[config.mk]
export PLATFORM = ihp-sg13g2
export DESIGN_NAME = cko_ccff_cfg_sequencer
export DESIGN_NICKNAME = d
export VERILOG_FILES = /design/src/rtl/cko_cfg_pkg.sv /design/src/rtl/cko_cfg_bit_counter.sv /design/src/rtl/cko_ccff_cfg_sequencer.sv
export SDC_FILE = /design/constraint.sdc
export NUM_CORES = 1
export LEC_CHECK = 0
export BUFFER_PORTS_ARGS = -buffer_cell sg13g2_buf_2
export CORE_AREA = 20 20 145 111
export DETAILED_ROUTE_END_ITERATION = 10
export DIE_AREA = 0 0 165 131
export GPL_ROUTABILITY_DRIVEN = 0
export HOLD_SLACK_MARGIN = 0.15
export SYNTH_ARGS = -nofsm -noshare
export SYNTH_HDL_FRONTEND = slang
export SYNTH_HIERARCHICAL = 1
export SYNTH_SLANG_ARGS = --single-unit
[constraint.sdc]
create_clock -name prog_clk -period 2.9 [get_ports prog_clk]
set_clock_uncertainty 0.15 [all_clocks]
set_input_delay 0.145 -clock prog_clk [delete_from_list [all_inputs] [get_ports prog_clk]]
set_output_delay 0.145 -clock prog_clk [all_outputs]
set_load 0.03 [all_outputs]
[src/rtl/cko_cfg_pkg.sv]
// rtl/cko_cfg_pkg.sv - shared types and defaults for the cko CCFF config sequencer
// Purpose: sequencer state encoding and the default per-tile mode width.
// Ports: none (package).
package cko_cfg_pkg;

    localparam int CKO_MODE_W = 7;

    typedef enum logic [1:0] {
        IDLE,
        LOAD,
        VERIFY,
        RESP
    } cko_cfg_state_e;

endpackage

[src/rtl/cko_cfg_bit_counter.sv]
// rtl/cko_cfg_bit_counter.sv - clear/load/increment counter with terminal-count flag
// Purpose: bit position counter for the chain stream; saturates at MAX_VAL.
// Ports:
//   clk, rst_n      clock, asynchronous active-low reset
//   clr             force count to zero (highest priority)
//   load, load_val  load an arbitrary count
//   inc             increment by one, holding at MAX_VAL
//   cnt_q           current count
//   cnt_d           count after the coming clock edge
//   tc              current count equals TC_VAL
module cko_cfg_bit_counter #(
    parameter int W       = 4,
    parameter int TC_VAL  = 13,
    parameter int MAX_VAL = 14
) (
    input  logic         clk,
    input  logic         rst_n,
    input  logic         clr,
    input  logic         load,
    input  logic [W-1:0] load_val,
    input  logic         inc,
    output logic [W-1:0] cnt_q,
    output logic [W-1:0] cnt_d,
    output logic         tc
);

    always_comb begin
        cnt_d = cnt_q;
        if (clr) begin
            cnt_d = '0;
        end else if (load) begin
            cnt_d = load_val;
        end else if (inc && (cnt_q != W'(MAX_VAL))) begin
            cnt_d = cnt_q + W'(1);
        end
    end

    assign tc = (cnt_q == W'(TC_VAL));

    always_ff @(posedge clk or negedge rst_n) begin
        if (!rst_n) begin
            cnt_q <= '0;
        end else begin
            cnt_q <= cnt_d;
        end
    end

endmodule

[src/rtl/cko_ccff_cfg_sequencer.sv]
// rtl/cko_ccff_cfg_sequencer.sv - loads and read-back checks a cko tile column CCFF chain
// Purpose: shifts a host image into the serial chain, then rotates it once more
//   while comparing ccff_tail against the image, and reports done or err.
// Ports:
//   prog_clk, prog_reset_n      clock, asynchronous active-low reset
//   cfg_valid/cfg_ready         host request handshake, cfg_image = full chain image
//   cfg_abort                   cancel a LOAD/VERIFY in progress
//   ccff_head/ccff_shift_en     serial data and shift enable into the chain
//   ccff_tail                   serial data out of the far end of the chain
//   busy, done, err, err_cnt    status; done/err are one-cycle pulses
module cko_ccff_cfg_sequencer
    import cko_cfg_pkg::*;
#(
    parameter  int NUM_TILES = 4,
    parameter  int MODE_W    = CKO_MODE_W,
    localparam int CHAIN_L   = NUM_TILES * MODE_W,
    localparam int CNT_W     = $clog2(CHAIN_L + 1)
) (
    input  logic               prog_clk,
    input  logic               prog_reset_n,
    input  logic               cfg_valid,
    output logic               cfg_ready,
    input  logic [CHAIN_L-1:0] cfg_image,
    input  logic               cfg_abort,
    output logic               ccff_head,
    output logic               ccff_shift_en,
    input  logic               ccff_tail,
    output logic               busy,
    output logic               done,
    output logic               err,
    output logic [CNT_W-1:0]   err_cnt
);

    cko_cfg_state_e     state_q, state_d;
    logic [CHAIN_L-1:0] img_q, img_d;
    logic [CNT_W-1:0]   err_cnt_q, err_cnt_d;
    logic               aborted_q, aborted_d;
    logic               cfg_ready_q, cfg_ready_d;
    logic               head_q, head_d;
    logic               shift_en_q, shift_en_d;
    logic               busy_q, busy_d;
    logic               done_q, done_d;
    logic               err_q, err_d;

    logic               k_clr, k_inc, k_tc;
    logic [CNT_W-1:0]   k_q, k_d;

    // MSB goes out first so it lands at the far (tail) end of the chain.
    function automatic logic stream_bit(input logic [CHAIN_L-1:0] img,
                                        input logic [CNT_W-1:0]   k);
        logic [CNT_W-1:0] idx;
        idx = CNT_W'(CHAIN_L - 1) - k;
        return img[idx];
    endfunction

    cko_cfg_bit_counter #(
        .W       (CNT_W),
        .TC_VAL  (CHAIN_L - 1),
        .MAX_VAL (CHAIN_L)
    ) u_k_cnt (
        .clk      (prog_clk),
        .rst_n    (prog_reset_n),
        .clr      (k_clr),
        .load     (1'b0),
        .load_val ('0),
        .inc      (k_inc),
        .cnt_q    (k_q),
        .cnt_d    (k_d),
        .tc       (k_tc)
    );

    always_comb begin
        state_d     = state_q;
        img_d       = img_q;
        err_cnt_d   = err_cnt_q;
        aborted_d   = aborted_q;
        cfg_ready_d = cfg_ready_q;
        k_clr       = 1'b0;
        k_inc       = 1'b0;
        done_d      = 1'b0;
        err_d       = 1'b0;

        case (state_q)
            IDLE: begin
                if (cfg_valid && cfg_ready_q) begin
                    img_d       = cfg_image;
                    err_cnt_d   = '0;
                    aborted_d   = 1'b0;
                    k_clr       = 1'b1;
                    cfg_ready_d = 1'b0;
                    state_d     = LOAD;
                end
            end
            LOAD: begin
                k_inc = 1'b1;
                if (cfg_abort) begin
                    aborted_d = 1'b1;
                    state_d   = RESP;
                end else if (k_tc) begin
                    k_clr   = 1'b1;
                    state_d = VERIFY;
                end
            end
            VERIFY: begin
                k_inc = 1'b1;
                // The current bit is still compared even when an abort arrives.
                if ((ccff_tail != stream_bit(img_q, k_q)) &&
                    (err_cnt_q != CNT_W'(CHAIN_L))) begin
                    err_cnt_d = err_cnt_q + CNT_W'(1);
                end
                if (cfg_abort) begin
                    aborted_d = 1'b1;
                    state_d   = RESP;
                end else if (k_tc) begin
                    state_d = RESP;
                end
            end
            RESP: begin
                cfg_ready_d = 1'b1;
                state_d     = IDLE;
            end
            default: begin
                cfg_ready_d = 1'b1;
                state_d     = IDLE;
            end
        endcase

        // Outputs are registered, so they are derived from the next state.
        if ((state_d == RESP) && (state_q != RESP)) begin
            done_d = !aborted_d && (err_cnt_d == '0);
            err_d  = aborted_d || (err_cnt_d != '0);
        end
        shift_en_d = (state_d == LOAD) || (state_d == VERIFY);
        head_d     = shift_en_d ? stream_bit(img_d, k_d) : 1'b0;
        busy_d     = (state_d != IDLE);
    end

    always_ff @(posedge prog_clk or negedge prog_reset_n) begin
        if (!prog_reset_n) begin
            state_q     <= IDLE;
            img_q       <= '0;
            err_cnt_q   <= '0;
            aborted_q   <= 1'b0;
            cfg_ready_q <= 1'b1;
            head_q      <= 1'b0;
            shift_en_q  <= 1'b0;
            busy_q      <= 1'b0;
            done_q      <= 1'b0;
            err_q       <= 1'b0;
        end else begin
            state_q     <= state_d;
            img_q       <= img_d;
            err_cnt_q   <= err_cnt_d;
            aborted_q   <= aborted_d;
            cfg_ready_q <= cfg_ready_d;
            head_q      <= head_d;
            shift_en_q  <= shift_en_d;
            busy_q      <= busy_d;
            done_q      <= done_d;
            err_q       <= err_d;
        end
    end

    assign cfg_ready     = cfg_ready_q;
    assign ccff_head     = head_q;
    assign ccff_shift_en = shift_en_q;
    assign busy          = busy_q;
    assign done          = done_q;
    assign err           = err_q;
    assign err_cnt       = err_cnt_q;

endmodule

==> results of run 1 <==
==> per-stage QoR <==
step	setup slack, ns	hold WS [ns]	cells
finish	0.2861	0.1798	329
global route	0.09256	0.2047	329
global placement	0.5367	0.1530	288
floorplan	0.8136	0.09201	235
detailed placement	0.3388	0.1657	288
CTS	0.2865	0.1789	329
==> worst max-delay path, stage by stage (launching register included) <==
cell and delay (ns):
sg13g2_dfrbpq_1 0.35, sg13g2_nand2_1 0.09, sg13g2_nor3_1 0.15, sg13g2_nor2b_1 0.17, sg13g2_a21oi_1 0.08, sg13g2_nor2_1 0.11
sg13g2_inv_1 0.13, sg13g2_nand3_1 0.06, sg13g2_nand4_1 0.34, sg13g2_inv_1 0.22, sg13g2_mux4_1 0.29, sg13g2_mux4_1 0.20
sg13g2_o21ai_1 0.10, sg13g2_a21oi_1 0.05
==> routing by layer <==
layer   vias up  wire length (um)  track usage
Metal5        -                 0            0
Metal1     1057                 -            -
Metal4        0               140            0
Metal2      918              4562       0.1314
Metal3       38              4261      0.09916
==> what timing repair did <==
action	in CTS	in global routing
hold buffers	31	0
endpoints found under the hold margin	37	0
setup buffers	0	0
endpoints found under the setup margin	0	0
==> kinds of logic after synthesis <==
kind of cell / count (synthesis) / share of synthesized area
simple gates: 64 / 0.1189
flops: 47 / 0.4917
xor+xnor: 5 / 0.01550
mux: 53 / 0.2662
compound gates: 30 / 0.06274
buf+inv: 25 / 0.04340
other cells: 1 / 0.001550
==> registers in the layout, indices dropped and copies added (netlist names) <==
| signal | count |
|---|---|
| aborted_q | 1 |
| busy | 1 |
| ccff_head | 1 |
| ccff_shift_en | 1 |
| cfg_ready | 1 |
| done | 1 |
| err | 1 |
| err_cnt | 5 |
| img_q | 28 |
| state_q | 2 |
| u_k_cnt/cnt_q | 5 |
==> area by class of cell <==
type                       count  area [um2]  share of cell area
timing repair buffer          92        1029              0.1771
sequential                    47        2302              0.3963
multi-input combinational    152        2170              0.3735
inverter                      17       92.53             0.01593
clock inverter                 1       5.443           0.0009369
tie                           11       79.83             0.01374
clock buffer                   9       130.6             0.02249
==> power by group through the flow <==
stage          clock [mW]  combinational [mW]  sequential [mW]
2_1_floorplan           0               0.950             1.48
3_5_place_dp            0                1.24             1.47
6_report            0.253                1.28             1.46
5_1_grt             0.276                1.38             1.49
3_3_place_gp            0                1.24             1.48
4_1_cts             0.260                1.28             1.46
==> worst paths after layout <==
kind | start | to | slack (ns)
min in group asynchronous | prog_reset_n | u_k_cnt/cnt_q[4] | 0.37
max in group asynchronous | prog_reset_n | ccff_shift_en | 1.67
worst max register to register | u_k_cnt/cnt_q[0] | ccff_head | 0.29
worst min register to register | cfg_ready | cfg_ready | 0.18
worst max-delay path | u_k_cnt/cnt_q[0] | ccff_head | 0.29
worst min-delay path | cfg_ready | cfg_ready | 0.18
==> synthesized netlist by cell type, drive strengths merged (7+ instances only) <==
cell / n / area share
a21oi: 11 / 0.021
buf: 8 / 0.024
dfrbpq: 47 / 0.49
inv: 17 / 0.020
mux2: 39 / 0.15
mux4: 14 / 0.11
nand2: 19 / 0.030
nand3: 7 / 0.014
nor2: 12 / 0.019
nor2b: 7 / 0.014
nor3: 7 / 0.015
o21ai: 12 / 0.023
==> impl_summary.log, run 1 <==
[metrics] setup tns final: 0 ns
[metrics] maximum number of pins on one net before global-route repair: 9
[metrics] depth of the worst hold-timing path: 2
[metrics] leakage power: around 360 nW
[metrics] R2R depth: 13
[metrics] CP Capture Type: flop
[metrics] number of antenna violations at the first check in global routing: 0
[metrics] clock share of power: 0.085
[metrics] count of TritonRoute iterations in the first routing pass: 4
[metrics] wire length per cell: 27.25 um
[metrics] Final Routed Wirelength: 8.964 mm
[metrics] internal power contribution: 2.109 mW
[metrics] worst setup path category: reg -> reg
[metrics] average footprint of a synthesized cell: 20.81 um2
[metrics] signed area change from the synthesized netlist to the final layout: 24.06%
[metrics] width of the die: 165 um
[metrics] placement row count: 23
[metrics] TritonCTS sink count: 47
[metrics] achievable frequency: 382.6 MHz
[metrics] total of warnings raised by yosys: 4
[metrics] count of antenna diodes in the layout: 0
[metrics] number of top-level pins: 44
[metrics] Slew Viols, Final: 0
[metrics] normalized max-slew margin: 0.7634
[metrics] placed cell area: between 5000 and 6000 um2
[metrics] flops & latches, synth: 47
[metrics] CTS H-tree lvls: 3
[metrics] CTS tree: done
[metrics] number of remaining DRC errors: 0
[metrics] detailed-placement wirelength estimate: 6.841 mm
[metrics] core footprint: between 10000 and 15000 um2
[metrics] total global-route track usage: 0.05694
[metrics] clock latency of the later-clocked register in the worst-skew pair: about 0.23 ns
[metrics] commonest cells after routing, fill and taps aside: sg13g2_dfrbpq_1 (47), sg13g2_buf_2 (44), sg13g2_mux2_1 (36), sg13g2_dlygate4sd3_1 (31)
[metrics] reported net switching power: 0.8850 mW
[metrics] Sw Share: 0.2956
[metrics] Initial Utilization: 0.4316
[metrics] post-route cell area: 5810 um2
[metrics] critical path fanouts, max: 8
[metrics] die outline height: between 100 and 150 um
[metrics] layout filler cell count: 571
[metrics] leftover overflow at the end of global routing: 0
[metrics] IO buf count: 43
[metrics] via count of the first global-routing pass: 2127
[metrics] commonest non-fill, non-tap cell in the layout: sg13g2_dfrbpq_1
[metrics] wire length of the first global-routing pass: about 14 mm
[metrics] number of vias in the routed layout: around 2000
[metrics] Gate Count Post-Synth: roughly 230
[metrics] nets: 363
[metrics] portion of total power attributed to sequential cells: 0.488
[metrics] portion of total power attributed to combinational logic: 0.427
[metrics] max-fanout violation count: 0
[metrics] power density over the cells: 515.4 nW/um2
[metrics] Period minus WS final: 2.614 ns
[metrics] fraction of layout cells with a size suffix above 1: 0.1793
[metrics] count of antenna-violating nets left after detailed routing: 0
[metrics] violation count after the first detailed-route iteration: 127
[metrics] Setup-failing EPs final: 0
[metrics] Via-to-Cell Ratio: approximately 6.1
[metrics] maximum vdd ir drop: 5597 uV
[metrics] Inserted Clock Buffers: 9
[metrics] type of the tightest min-delay check: reg -> reg
[metrics] critical path startpoint category: flop
[metrics] data arrival time of the critical path: between 2 and 3 ns
[metrics] Worst EP required: 2.86 ns
[metrics] PnR Total Power: 2.994 mW
[metrics] Post-Syn Area: approximately 4700 um2
[metrics] floorplan die area: 21620 um2
[metrics] Util after Layout: 0.5355
[metrics] max-capacitance violation count: 0
[metrics] Final period util: 0.9014
[metrics] unique cell type count in the Yosys netlist: 31
[metrics] Worst Max-Slew Pin Slew: a little under 0.6 ns
[metrics] unrepaired setup endpoints after global routing: no
[metrics] sequential element share of the synthesized area: 0.4917
[metrics] Reg clk slew, reported paths: approximately 0.05 ns
[metrics] maximum root-to-sink buffer count: 2
[metrics] cts repair resizes: 0
[metrics] hold violation total from the final report: 0
[metrics] tapcell count: 0
[metrics] result of the run: completed
[metrics] dominant synthesized flop cell: sg13g2_dfrbpq_1
[metrics] root buffer cell: sg13g2_buf_4
No activity file was read; power rests on OpenSTA's default activity.
==> inputs of run 2 (changes only) <==
Settings changed: MAX_ROUTING_LAYER set to Metal4.
==> run 2 against run 1 <==
Clock power hardly changed. Critical path type unchanged. Combinational power hardly changed. Final cell count stayed put. Sequential cell count stayed put. Critical endpoint unchanged. Cell area stayed put.
==> impl_summary.log, run 2 (synthesis gave the netlist of run 1 again) <==
[metrics] Min-Delay Startpoint: cfg_ready (unchanged)
[metrics] critical path fanouts, max: 8 (unchanged)
[metrics] Reg clk slew, reported paths: 0.05 ns (about the same)
[metrics] wire length per cell: 27.27 um (was 27.25 um)
[metrics] maximum vdd ir drop: 5616 uV (was 5597 uV)
[metrics] Place WS: 0.3388 ns (unchanged)
[metrics] Slew Viols, Final: 0 (unchanged)
[metrics] number of remaining DRC errors: 0 (unchanged)
[metrics] min setup slack post-route: 0.2819 ns (was 0.2861 ns)
[metrics] count of antenna diodes in the layout: 0 (unchanged)
[metrics] Reg2Reg Launch Point: u_k_cnt/cnt_q[0] (unchanged)
[metrics] count of antenna-violating nets left after detailed routing: 0 (unchanged)
[metrics] Via-to-Cell Ratio: 6.097 (was 6.119)
[metrics] placement row count: 23 (unchanged)
[metrics] flip-flop count of the largest register, all copies and words added: 28 (unchanged)
[metrics] tapcell count: 0 (unchanged)
[metrics] critical path startpoint category: flop (unchanged)
[metrics] commonest non-fill, non-tap cell in the layout: sg13g2_dfrbpq_1 (unchanged)
[metrics] CTS tree: done (unchanged)
[metrics] Inserted Clock Buffers: 9 (unchanged)
[metrics] commonest cells after routing, fill and taps aside: sg13g2_dfrbpq_1 (47), sg13g2_buf_2 (44), sg13g2_mux2_1 (36), sg13g2_dlygate4sd3_1 (31) (unchanged)
[metrics] type of the tightest min-delay check: reg -> reg (unchanged)
[metrics] max-capacitance violation count: 0 (unchanged)
[metrics] Worst Max-Slew Pin Slew: 0.6213 ns (was 0.5933 ns)
[metrics] number of vias in the routed layout: 2006 (was 2013)
[metrics] core footprint: 10850 um2 (unchanged)
[metrics] setup tns final: 0 ns (unchanged)
[metrics] CTS H-tree lvls: 3 (unchanged)
[metrics] normalized max-slew margin: 0.7522 (was 0.7634)
[metrics] unrepaired setup endpoints after global routing: no (unchanged)
[metrics] root buffer cell: sg13g2_buf_4 (unchanged)
[metrics] Initial Utilization: 0.4316 (unchanged)
[metrics] highest-delay cell along the critical path: sg13g2_dfrbpq_1 (unchanged)
[metrics] worst hold slack: 0.1784 ns (was 0.1798 ns)
[metrics] worst setup path category: reg -> reg (unchanged)
[metrics] Final Routed Wirelength: 8.971 mm (was 8.964 mm)
[metrics] IO buf count: 43 (unchanged)
[metrics] maximum number of pins on one net before global-route repair: 9 (unchanged)
[metrics] DR WL Metal4: 148 um (was 140 um)
[metrics] leftover overflow at the end of global routing: 0 (unchanged)
[metrics] wire length of the first global-routing pass: 13.81 mm (was 13.79 mm)
[metrics] count of TritonRoute iterations in the first routing pass: 4 (unchanged)
[metrics] nets: 363 (unchanged)
[metrics] floorplan die area: 21620 um2 (unchanged)
[metrics] cts repair resizes: 0 (unchanged)
[metrics] largest incremental delay on the critical path: 0.35 ns (about the same)
[metrics] leakage power: 359.8 nW (unchanged)
[metrics] width of the die: 165 um (unchanged)
[metrics] Worst EP required: 2.86 ns (about the same)
[metrics] number of top-level pins: 44 (unchanged)
[metrics] fraction of layout cells with a size suffix above 1: 0.1793 (unchanged)
[metrics] clock latency of the later-clocked register in the worst-skew pair: 0.23 ns (about the same)
[metrics] result of the run: completed (unchanged)
[metrics] number of antenna violations at the first check in global routing: 0 (unchanged)
[metrics] max-fanout violation count: 0 (unchanged)
[metrics] Critical path origin: u_k_cnt/cnt_q[0] (unchanged)
[metrics] Final period util: 0.9028 (was 0.9014)
[metrics] via count of the first global-routing pass: 2144 (was 2127)
[metrics] placed cell area: 5167 um2 (unchanged)
[metrics] register with the most flip-flops: img_q (unchanged)
[metrics] signed area change from the synthesized netlist to the final layout: 24.06% (unchanged)
[metrics] Period minus WS final: 2.618 ns (was 2.614 ns)
[metrics] detailed-placement wirelength estimate: 6.841 mm (unchanged)
[metrics] CP Capture Type: flop (unchanged)
[metrics] violation count after the first detailed-route iteration: 104 (was 127)
[metrics] maximum root-to-sink buffer count: 2 (unchanged)
[metrics] Setup-failing EPs final: 0 (unchanged)
[metrics] length of routed wiring on Metal2: 4.560 mm (was 4.562 mm)
[metrics] power density over the cells: 515.9 nW/um2 (was 515.4 nW/um2)
[metrics] die outline height: 131 um (unchanged)
[metrics] post-route cell area: 5810 um2 (unchanged)
[metrics] achievable frequency: 382.0 MHz (was 382.6 MHz)
[metrics] routed length on Metal3: 4.262 mm (was 4.261 mm)
[metrics] hold violation total from the final report: 0 (unchanged)
[metrics] total global-route track usage: 0.07832 (was 0.05694)
[metrics] TritonCTS sink count: 47 (unchanged)
[metrics] Cell Chain, Critical Path: nand2_1 -> nor3_1 -> nor2b_1 -> a21oi_1 -> nor2_1 -> inv_1 -> nand3_1 -> nand4_1 -> inv_1 -> mux4_1 -> mux4_1 -> o21ai_1 -> a21oi_1 (unchanged)
[metrics] data arrival time of the critical path: 2.58 ns (was 2.57 ns)
## run 2: where the power goes
part | internal (mW) | switching (mW) | total (mW)
Clock | 0.115 | 0.138 | 0.254
Combinational | 0.687 | 0.593 | 1.28
Sequential | 1.31 | 0.156 | 1.46
## run 2: final timing paths
kind / slack, ns / end / cells after the start
max: 0.28 / ccff_head / 13
min: 0.18 / cfg_ready / 2
max reg2reg: 0.28 / ccff_head / 13
min reg2reg: 0.18 / cfg_ready / 2
max in group asynchronous: 1.67 / ccff_shift_en / 4
min in group asynchronous: 0.37 / u_k_cnt/cnt_q[4] / 2
## run 2: final cells by class
type / instances / area (um2)
multi-input cells: 152 / 2170
inverters: 17 / 92.53
clock buffers: 9 / 130.6
tie cells: 11 / 79.83
flip-flops and latches: 47 / 2302
clock inverters: 1 / 5.443
repair buffers: 92 / 1029
fillers: 571 / 5040
## run 2: critical path, delay by kind of cell (launching register included)
family                 cells  cell delay (ns)
and+or+nand+nor            6             0.93
DFF                        1             0.35
buffers and inverters      2             0.35
muxes                      2             0.48
AOI/OAI and AO/OA          3             0.24
## run 2: per-stage QoR
| step | instances | power, mW | utilization |
|---|---|---|---|
| global placement | 288 | 2.721 | 0.4763 |
| detailed placement | 288 | 2.718 | 0.4763 |
| finish | 329 | 2.997 | 0.5355 |
| global route | 329 | 3.148 | 0.5355 |
| CTS | 329 | 3.005 | 0.5355 |
| floorplan | 235 | 2.425 | - |
## run 2: per-layer routing
layer   global-route usage  part of all wire  vias to the layer above
Metal1                   -                 -                     1056
Metal5                   -                 0                        -
Metal3             0.09949              0.48                       27
Metal4                   0             0.016                        0
Metal2              0.1302              0.51                      923
## run 2: what timing repair did
item | 4_1_cts | 5_1_grt
hold buffers | 31 | 0
endpoints found under the hold margin | 37 | 0
setup buffers | 0 | 0
